`config.mk`:
```
export PLATFORM = ihp-sg13g2
export DESIGN_NAME = dtw_core_ref_dump
export DESIGN_NICKNAME = d
export VERILOG_FILES = /design/src/rtl/dtw_core_pkg.sv /design/src/rtl/dtw_core_ref_skid.sv /design/src/rtl/dtw_core_ref_dump.sv
export SDC_FILE = /design/constraint.sdc
export NUM_CORES = 1
export LEC_CHECK = 0
export BUFFER_PORTS_ARGS = -buffer_cell sg13g2_buf_4
export CORE_ASPECT_RATIO = 1.75
export CORE_MARGIN = 35
export CORE_UTILIZATION = 30
export CTS_CLUSTER_SIZE = 7
export DETAILED_ROUTE_END_ITERATION = 10
export HOLD_SLACK_MARGIN = 0.06
export MAX_ROUTING_LAYER = Metal4
export REMOVE_ABC_BUFFERS = 1
export SETUP_SLACK_MARGIN = 0.15
export SLEW_MARGIN = 20
export SYNTH_ARGS = -nofsm -noshare
export SYNTH_HDL_FRONTEND = slang
export SYNTH_HIERARCHICAL = 1
export SYNTH_SLANG_ARGS = --single-unit
```
`constraint.sdc`:
```
create_clock -name clk_in -period 1.9 [get_ports clk_in]
set_input_delay 0.38 -clock clk_in [delete_from_list [all_inputs] [get_ports clk_in]]
set_output_delay 0.38 -clock clk_in [all_outputs]
set_load 0.02 [all_outputs]
```
`src/rtl/dtw_core_pkg.sv`:
```
// Shared definitions for the DTW core: run-control FSM encodings and
// the memory-port mode select shared between the loader and readback.
package dtw_core_pkg;

   localparam logic [1:0] IDLE = 2'd0;
   localparam logic [1:0] DUMP = 2'd1;
   localparam logic [1:0] DONE = 2'd2;

   localparam logic MODE_DTW_READ = 1'b0;
   localparam logic MODE_LOAD_REF = 1'b1;

endpackage

```
`src/rtl/dtw_core_ref_skid.sv`:
```
// Two-entry FIFO that absorbs destination backpressure; the head word
// is held in a register so it can drive the FIFO data port directly.
module dtw_core_ref_skid #(
   parameter int W = 16
) (
   input  logic         clk,
   input  logic         clear,
   input  logic         push,
   input  logic         pop,
   input  logic [W-1:0] din,
   output logic [W-1:0] head,
   output logic [1:0]   occ
);

   logic [W-1:0] tail;

   always_ff @(posedge clk) begin
      if (clear) begin
         occ  <= 2'd0;
         head <= '0;
         tail <= '0;
      end else begin
         case ({push, pop})
            2'b10: begin
               if (occ == 2'd0) head <= din;
               else             tail <= din;
               occ <= occ + 2'd1;
            end
            2'b01: begin
               head <= tail;
               occ  <= occ - 2'd1;
            end
            // occupancy unchanged; the new word lands behind the surviving one
            2'b11: begin
               if (occ == 2'd1) head <= din;
               else begin
                  head <= tail;
                  tail <= din;
               end
            end
            default: ;
         endcase
      end
   end

endmodule

```
`src/rtl/dtw_core_ref_dump.sv`:
```
// Reference-memory readback: streams words 0..len-1 into the destination
// FIFO in address order, at most two words outstanding at any time.
module dtw_core_ref_dump
   import dtw_core_pkg::*;
#(
   parameter int DATA_WIDTH       = 16,
   parameter int REFMEM_PTR_WIDTH = 20
) (
   input  logic                        clk_in,
   input  logic                        rst_in,
   input  logic                        rs_in,
   input  logic [REFMEM_PTR_WIDTH-1:0] ref_len_in,
   output logic                        busy_out,
   output logic                        dump_done_out,
   output logic [REFMEM_PTR_WIDTH-1:0] ref_addr_out,
   input  logic [DATA_WIDTH-1:0]       ref_data_in,
   output logic                        dst_fifo_clear_out,
   output logic                        dst_fifo_wren_out,
   input  logic                        dst_fifo_full_in,
   output logic [DATA_WIDTH-1:0]       dst_fifo_data_out,
   output logic [1:0]                  dbg_state,
   output logic [REFMEM_PTR_WIDTH-1:0] dbg_addr
);

   localparam int PW = REFMEM_PTR_WIDTH;

   logic [1:0]    state, state_nxt;
   logic [PW-1:0] len, iss, wr, addr_q;
   logic          inflight, issue, wren, flush;
   logic [1:0]    occ, pending;

   assign pending = {1'b0, inflight} + occ;
   assign wren    = (state == DUMP) && (occ != 2'd0) && !dst_fifo_full_in;
   // a write this cycle frees a slot, so a full pipe can still issue
   assign issue   = (state == DUMP) && (iss < len) &&
                    ((pending < 2'd2) || ((pending == 2'd2) && wren));
   assign flush   = rst_in || (state_nxt == IDLE);

   always_ff @(posedge clk_in) begin
      if (rst_in) state <= IDLE;
      else        state <= state_nxt;
   end

   always_comb begin
      state_nxt = state;
      case (state)
         IDLE: if (rs_in) state_nxt = DUMP;
         DUMP: begin
            if (!rs_in)                      state_nxt = IDLE;
            else if (wr + PW'(wren) == len)  state_nxt = DONE;
         end
         DONE: if (!rs_in) state_nxt = IDLE;
         default: state_nxt = IDLE;
      endcase
   end

   always_comb begin
      busy_out           = (state == DUMP);
      dump_done_out      = (state == DONE);
      dst_fifo_clear_out = (state == IDLE);
   end

   // pointers are zeroed whenever the next cycle is IDLE (reset or abort)
   always_ff @(posedge clk_in) begin
      if (flush) begin
         len      <= '0;
         iss      <= '0;
         wr       <= '0;
         addr_q   <= '0;
         inflight <= 1'b0;
      end else begin
         if (state == IDLE) len <= ref_len_in;
         if (issue) begin
            iss    <= iss + 1'b1;
            addr_q <= iss;
         end
         if (wren) wr <= wr + 1'b1;
         inflight <= issue;
      end
   end

   dtw_core_ref_skid #(.W(DATA_WIDTH)) u_skid (
      .clk   (clk_in),
      .clear (flush),
      .push  (inflight),
      .pop   (wren),
      .din   (ref_data_in),
      .head  (dst_fifo_data_out),
      .occ   (occ)
   );

   assign ref_addr_out      = issue ? iss : addr_q;
   assign dst_fifo_wren_out = wren;
   assign dbg_state         = state;
   assign dbg_addr          = iss;

endmodule

```
==> flow_summary.ini, run 1 <==
[drt]
vias_per_cell = 5.59
detail_route.iter0.violations = 353
drt_wl_total_um = 31700
ant_nets = 0
post-route-drc-count = 0
wl_per_cell_um = 26.7
vias = 6633
firstDrtPassIters = 4

[outcome]
violations = fanout limit, setup timing
status = finished with violations

[yosys]
yosys-top-cells-area = dfrbpq_1 44%, mux2_1 5.3%, nand2_1 5.1%, nor2_1 3.5%, a21oi_1 3.5%
synth_xor_area_frac = 0.0477
synthMuxAreaShare = 0.0527
ys_seq_area_frac = 0.438
yosysMostFrequentCell = dfrbpq_1
synth-simple-area-share = 0.263
synth_flop_cell = dfrbpq_1
synth_area_mm2 = 0.0131
synth_common_cells = 117 x dfrbpq_1, 92 x nand2_1, 64 x nor2_1
synthCells = 817
synth_compound_area_frac = 0.108
synth_seq_cells = 117
synth_area_leader_cell = dfrbpq_1
synth_comb_area_leader = simple AND/OR/NAND/NOR gates
syn_area_per_cell_um2 = 16.0
synthDistinctLibCells = 38
synthesis.yosys.warnings = 4
yosys.area.top_type_share = 0.438

[cts]
ctsLongestPathBuffers = 3
clk_pin_slew_ps = 30
cts_hold_buf = 0
cts_tree = done
clockRootBuffer = buf_8
clkSinkCount = 117
clock_latency_ps = 370
cts_buffers = 49
htree_levels = 5

[global_route]
use_metal3 = 0.0742
grt_pass1_wl_um = 47400
antenna_found_initial = 0
grtUsagemetal4 = 0.00108
grtUsageTotal = 0.0725
grt_pass1_vias = 6685
busiest_layer = Metal2
use_metal2 = 0.142
grt.overflow.total = 0
grt_max_degree = 17

[power]
pwr_density_cell_mw_per_mm2 = 416
ir_drop_uv = 49000
p_leak_uw = 1.68

[final_layout]
finalNonFillerCells = 1187
area_growth_pct = 34.2
layout-drive-gt1-share = 0.203
nFillCells = 2731
utilization = 0.410
n_antenna_cell = 0
final_net_count = 1218

[die]
die_area_mm2 = 0.0789
initial_core_util = 0.305
core_mm2 = 0.0428
taps = 0
die_w_um = 228
rows = 72
pin_count = 102
die_y_um = 346

[sta]
tightest_slew_ps = 250
fmax_ghz = 0.457
fin_ws_ps = -288
skew_ps = 13.4
post-route-period-util = 1.15
finalHoldViolCount = 0
drv_fanout = 1
final.min_clock_period_ps = 2190
rsz0062_at_grt = true
relSlewSlack = 0.900
drv_slew = 0
setup_violations = 21

[placement]
post-dp-hpwl_um = 24900
io_buffer_count = 101
pre_cts_ws_ps = 17.2
place_congestion = 0.625
placed_cells = 1084

[worst_setup_path]
setup.worst_path.end_class = register
worstPathMaxFanout = 8
critPathKind = register to register
cp_cell_sequence = nand2b_1 -> nand3_1 -> o21ai_1 -> a221oi_1 -> a221oi_1 -> buf_8 -> buf_8 -> buf_16 -> o21ai_1 -> buf_1 -> buf_1 -> buf_1 -> buf_1 -> buf_1 -> buf_1 -> buf_1 -> buf_2 -> buf_2 -> buf_2 -> buf_2 -> buf_2 -> a21oi_2
cp_slowest_cell = dfrbpq_1
cp_common_cell = buf_1
crit_path_max_incr_delay_ps = 220
crit_path_start_kind = register
cp_data_arrival_time_ps = 2440
cp.required_ps = 2150

[min_path]
min_path_type = input pin to register

[run]
max_cap_viol_count = 0
layout make-up:
cell class,count,area [µm²],area share
multi-input combinational,590,6220,0.354
sequential,117,5750,0.328
timing repair buffer,269,2970,0.169
clock buffer,49,1500,0.0856
tie,117,849,0.0484
inverter,34,198,0.0113
clock inverter,11,59.9,0.00341
worst paths after layout:
kind	to	startpoint	depth (start not counted)	slack, ps
max	addr_q[5]	len[13]	22	-290
min	len[9]	ref_len_in[9]	3	180
max reg2reg	addr_q[5]	len[13]	22	-290
min reg2reg	u_skid/tail[15]	u_skid/tail[15]	2	300
logic make-up after synthesis:
logic type,count (synthesis)
and+or+nand+nor,380
AOI/OAI and AO/OA,129
DFF,117
buffers and inverters,108
xor gates and xnor gates,43
muxes,38
other,2
what timing repair did:
| item | in CTS | in global routing |
|---|---|---|
| endpoints found under the setup margin | 28 | 36 |
| cloned | 0 | 0 |
| hold endpoints to repair | 0 | 0 |
| gates resized for setup | 27 | 25 |
| pin swaps | 19 | 17 |
| setup buffers | 23 | 20 |
layout by cell type, fill, tap and decap left out, types with 17 or more instances in the layout:
master    count
nor2_1       64
buf_2        19
buf_8        44
buf_4       106
xnor2_1      26
buf_16       17
dfrbpq_1    105
mux2_1       38
xor2_1       17
buf_1       132
o21ai_1      30
nand4_1      21
tiehi       117
nor3_1       30
and2_1       42
a21oi_1      48
nand2_1      91
a221oi_1     27
nand2b_1     23
inv_1        44
worst max-delay path, delay by kind of cell, from the launching register on:
family                 cells  cell delay (ps)
AO/OA/AOI/OAI              5              590
AND/OR/NAND/NOR            2              170
buffers and inverters     15             1100
flip-flops                 1              220
routing by layer:
metal / share of wire / routed length (µm)
Metal3: 0.39 / 12500
Metal5: 0 / 0
Metal2: 0.57 / 18200
Metal4: 0.033 / 1030
metrics by stage:
stage	total power [µW]	TNS, ps	hold WS, ps	area [µm²]
6_report	7300	-5110	177	17600
5_1_grt	7520	-7940	136	17600
3_3_place_gp	3760	0	284	15400
3_5_place_dp	3770	0	293	15400
2_1_floorplan	3600	-80290	277	12900
4_1_cts	7330	-5420	144	17300
power breakdown:
part	switching [µW]	internal, µW	total, µW
clock network	1010	2510	3530
registers	17.7	3370	3390
logic	203	179	382
registers in the layout, indices dropped and copies added, names as in the netlist:
signal,count
dbg_state,2
dbg_addr,20
wr,20
u_skid/head,16
inflight,1
u_skid/tail,16
u_skid/occ,2
addr_q,20
len,20
Note: power is estimated with default switching activity, not from simulation.
==> run 2: changes to the inputs <==
- clock period: 1.9 -> 2.25 ns (I/O delays scaled with it)
==> run 2 against run 1 <==
The flow still finishes with violations (fanout limit, setup timing). Cell area fell by 1.7%. Combinational power fell by 15%. Via count decreased by 0.42%. Sequential power shrank 15%. Flip-flop and latch count is the same. Total power decreased by 16%. Critical path type unchanged.
==> flow_summary.ini, run 2 (synthesized netlist as in run 1, its figures left out) <==
[drt]
detail_route.iter0.violations = 501
vias = 6605
drt_wl_total_um = 31500
vias_per_cell = 5.73
wl_per_cell_um = 27.4
firstDrtPassIters = 4
post-route-drc-count = 0
ant_nets = 0

[run]
max_cap_viol_count = 0

[sta]
final.min_clock_period_ps = 2370
drv_fanout = 1
finalHoldViolCount = 0
tns_ps = -1400
holdWs_ps = 246
relSlewSlack = 0.849
post-route-period-util = 1.05
skew_ps = 12.8
tightest_slew_ps = 379
setup_violations = 21
fmax_ghz = 0.423
drv_slew = 0
rsz0062_at_grt = true
fin_ws_ps = -116

[worst_setup_path]
r2r_start = len[0]
crit_path_start_kind = register
cp_cell_sequence = nor2b_2 -> a221oi_1 -> or4_1 -> a221oi_1 -> a221oi_1 -> buf_2 -> buf_8 -> buf_1 -> nand3b_1 -> buf_1 -> buf_1 -> buf_1 -> buf_1 -> buf_1 -> buf_1 -> buf_2 -> buf_2 -> buf_1 -> buf_1 -> buf_1 -> buf_1 -> buf_1 -> a21oi_2
startpoint = len[0]
worstPathMaxFanout = 6
critPathKind = register to register
crit_path_max_incr_delay_ps = 200
cp_common_cell = buf_1
setup.worst_path.end_class = register
cp_slowest_cell = or4_1
cp_data_arrival_time_ps = 2610
cp.required_ps = 2500

[die]
rows = 72
taps = 0
die_w_um = 228
core_mm2 = 0.0428
pin_count = 102
die_area_mm2 = 0.0789
die_y_um = 346
initial_core_util = 0.305

[power]
p_int_uw = 5120
switching_share = 0.168
p_comb_frac = 0.053
pwr_density_cell_mw_per_mm2 = 357
power_frac_clock = 0.481
ir_drop_uv = 4870
p_leak_uw = 1.70
p_seq_frac = 0.466
power.switching_uw = 1030

[cts]
clock_latency_ps = 370
ctsLongestPathBuffers = 3
clk_pin_slew_ps = 20
cts_tree = done
htree_levels = 5
cts_buffers = 49
clockRootBuffer = buf_8
cts_hold_buf = 0
clkSinkCount = 117

[outcome]
violations = fanout limit, setup timing
status = finished with violations

[placement]
io_buffer_count = 101
placed_cells = 1046
place_congestion = 0.633
pre_cts_ws_ps = 137
post-dp-hpwl_um = 24600

[final_layout]
mostFrequentLayoutCells = 117 x tiehi, 113 x buf_1, 96 x buf_4
area_growth_pct = 31.9
layout-drive-gt1-share = 0.207
final_net_count = 1184
layout_commonest_cell = tiehi
n_antenna_cell = 0
nFillCells = 2716
finalNonFillerCells = 1153

[global_route]
grt_pass1_vias = 6658
antenna_found_initial = 0
grt_max_degree = 17
grt.overflow.total = 0
grtUsageTotal = 0.0728
grt_pass1_wl_um = 47500

[min_path]
min_path_type = input pin to register
hold_start = ref_len_in[6]
==> run 2: metrics by stage <==
| stage | instance area (µm²) | power [µW] | utilization |
|---|---|---|---|
| floorplan | 12900 | 3040 | - |
| global placement | 15100 | 3160 | 0.351 |
| detailed placement | 15100 | 3170 | 0.351 |
| CTS | 17100 | 6180 | 0.398 |
| global route | 17300 | 6350 | 0.403 |
| finish | 17300 | 6160 | 0.403 |
==> run 2: critical path: cells and delay by family, from the launching register on <==
kind                   cells  cell delay [ps]
buffers and inverters     16             1180
AND/OR/NAND/NOR            3              460
AO/OA/AOI/OAI              4              410
flip-flops                 1              190
==> run 2: cell type report <==
| type | count | area [µm²] | area share |
|---|---|---|---|
| clock inverters | 11 | 59.9 | 0.00347 |
| inverters | 34 | 203 | 0.0118 |
| tie cells | 117 | 849 | 0.0492 |
| multi-input cells | 590 | 6210 | 0.360 |
| repair buffers | 235 | 2660 | 0.154 |
| clock buffers | 49 | 1500 | 0.0871 |
| flip-flops and latches | 117 | 5770 | 0.334 |
==> run 2: repair_timing <==
action,in CTS,in global routing
pin swaps,12,16
gates cloned,0,0
gates resized for setup,41,26
setup buffers,36,11
setup endpoints to repair,21,23
==> run 2: layer usage <==
layer	routed length [µm]	GRT usage
Metal5	0	-
Metal4	959	0.000377
Metal3	12500	0.0743
Metal2	18100	0.143
==> run 2: worst paths after layout <==
| kind | endpoint | slack [ps] | cells after the start |
|---|---|---|---|
| setup / recovery | addr_q[7] | -120 | 23 |
| hold / removal | len[6] | 250 | 3 |
| setup reg to reg | addr_q[7] | -120 | 23 |
| hold reg to reg | u_skid/tail[13] | 300 | 2 |
==> run 2: power by group through the flow <==
stage | Sequential (µW) | Clock, µW | Combinational [µW]
global placement | 2890 | 0 | 277
detailed placement | 2890 | 0 | 280
global route | 2870 | 3120 | 356
CTS | 2870 | 3000 | 312
finish | 2870 | 2960 | 325
floorplan | 2880 | 0 | 159
==> run 3: changes to the inputs <==
- BUFFER_PORTS_ARGS: -buffer_cell sg13g2_buf_4 -> default
- DONT_BUFFER_PORTS: default -> 1
- PLACE_DENSITY: default -> 0.48
==> run 3 against run 2 <==
Clock skew is 4.7 ps higher. Via count is 4.6% lower. Largest cell class unchanged. Critical path depth is 1 higher. Final cell count is 5.5% lower. Highest routed layer unchanged. Non-clock buffer count is 63 lower. The flow still finishes with violations (fanout limit, setup timing). Worst hold slack worse by 69 ps.
==> flow_summary.ini, run 3 (synthesized netlist as in run 1, its figures left out) <==
[die]
die_w_um = 228
die_y_um = 346
core_mm2 = 0.0428
pin_count = 102
die_area_mm2 = 0.0789
initial_core_util = 0.305
taps = 0
rows = 72

[worst_setup_path]
critPathKind = register to register
cp_data_arrival_time_ps = 2730
worst-path-buf-inv = 17
crit_path_max_incr_delay_ps = 240
cp_common_cell = buf_1
setup.worst_path.end_class = register
crit_path_start_kind = register
cp_cell_sequence = nor2b_2 -> a221oi_1 -> or4_1 -> a221oi_1 -> a221oi_1 -> buf_2 -> buf_8 -> o21ai_1 -> buf_1 -> buf_1 -> buf_1 -> buf_2 -> buf_1 -> buf_1 -> buf_2 -> buf_1 -> buf_1 -> buf_1 -> buf_1 -> buf_1 -> buf_1 -> buf_2 -> buf_8 -> a21oi_2
cp_top_family = buffers and inverters
cp_slowest_cell = or4_1
worstPathMaxFanout = 3
cp.required_ps = 2500

[sta]
rsz0062_at_grt = true
finalHoldViolCount = 0
drv_slew = 0
post-route-period-util = 1.10
final.min_clock_period_ps = 2480
fmax_ghz = 0.403
skew_ps = 17.5
relSlewSlack = 0.824
drv_fanout = 1
holdWs_ps = 177
tns_ps = -2270
setup_violations = 21
fin_ws_ps = -232
tightest_slew_ps = 442

[cts]
clockRootBuffer = buf_8
cts_tree = done
cts_hold_buf = 0
cts_buffers = 49
htree_levels = 5
clock_latency_ps = 380
clkSinkCount = 117
ctsLongestPathBuffers = 3
clk_pin_slew_ps = 20

[final_layout]
area_growth_pct = 22.9
n_antenna_cell = 0
layout-drive-gt1-share = 0.127
layout_commonest_cell = buf_1
nFillCells = 2788
mostFrequentLayoutCells = 143 x buf_1, 117 x tiehi, 106 x dfrbpq_1
final_area_mm2 = 0.0161
final_net_count = 1121

[drt]
detail_route.iter0.violations = 303
post-route-drc-count = 0
ant_nets = 0
vias_per_cell = 5.78
wl_per_cell_um = 29.3
drt_wl_total_um = 31900
vias = 6302
firstDrtPassIters = 5

[placement]
place_congestion = 0.644
io_buffer_count = 0
post-dp-hpwl_um = 24900
place_area_mm2 = 0.0138

[outcome]
violations = fanout limit, setup timing
status = finished with violations

[run]
max_cap_viol_count = 0

[global_route]
grt_pass1_wl_um = 47400
grt_max_degree = 17
antenna_found_initial = 0
grtUsageTotal = 0.0743
grt_pass1_vias = 6434
grt.overflow.total = 0

[power]
power_frac_clock = 0.487
power.switching_uw = 1030
p_int_uw = 5080
p_leak_uw = 1.74
pwr_density_cell_mw_per_mm2 = 380
p_comb_frac = 0.044
ir_drop_uv = 6080
switching_share = 0.169
p_seq_frac = 0.469

[min_path]
min_path_type = input pin to register
## run 3: cell count changes in the layout (fill, tap and decap cells not counted), sizes merged
cell,before,now
buf,284,221
## run 3: power by group through the flow
| stage | combinational [µW] | clock [µW] | sequential, µW |
|---|---|---|---|
| floorplan | 159 | 0 | 2880 |
| global placement | 234 | 0 | 2890 |
| detailed placement | 234 | 0 | 2890 |
| CTS | 258 | 3020 | 2870 |
| global route | 301 | 3150 | 2870 |
| finish | 270 | 2980 | 2870 |
## run 3: metal layers
layer   part of all wire  routed length [µm]  vias to the layer above  GRT usage
Metal5                 0                   0                        -          -
Metal4             0.033                1060                        0    0.00291
Metal3              0.43               13700                      125     0.0828
Metal2              0.54               17200                     2852      0.135
Metal1                 -                   -                     3325          -
## run 3: layout make-up
class	instances	area, µm²	area share
repair buffers	172	1520	0.0942
multi-input cells	590	6210	0.386
inverters	34	198	0.0123
flip-flops and latches	117	5750	0.358
clock inverters	11	59.9	0.00372
tie cells	117	849	0.0528
clock buffers	49	1500	0.0935
## run 3: through the flow
| stage | util | instances | total power [µW] | worst slack [ps] |
|---|---|---|---|---|
| 2_1_floorplan | - | 858 | 3040 | -1160 |
| 3_3_place_gp | 0.321 | 960 | 3120 | 157 |
| 3_5_place_dp | 0.321 | 960 | 3120 | 154 |
| 4_1_cts | 0.372 | 1085 | 6150 | -77.4 |
| 5_1_grt | 0.375 | 1090 | 6320 | -294 |
| 6_report | 0.375 | 1090 | 6110 | -232 |
## run 3: worst paths after layout
check	depth (start not counted)	to	slack, ps	start
min	2	len[8]	180	ref_len_in[8]
min reg2reg	2	u_skid/tail[11]	290	u_skid/tail[11]
max reg2reg	24	addr_q[19]	-230	len[0]
max	24	addr_q[19]	-230	len[0]
## run 3: what timing repair did
action,in CTS,in global routing
setup endpoints to repair,20,26
gates resized for setup,39,17
pin swaps,15,12
hold endpoints to repair,0,0
setup buffers,65,5
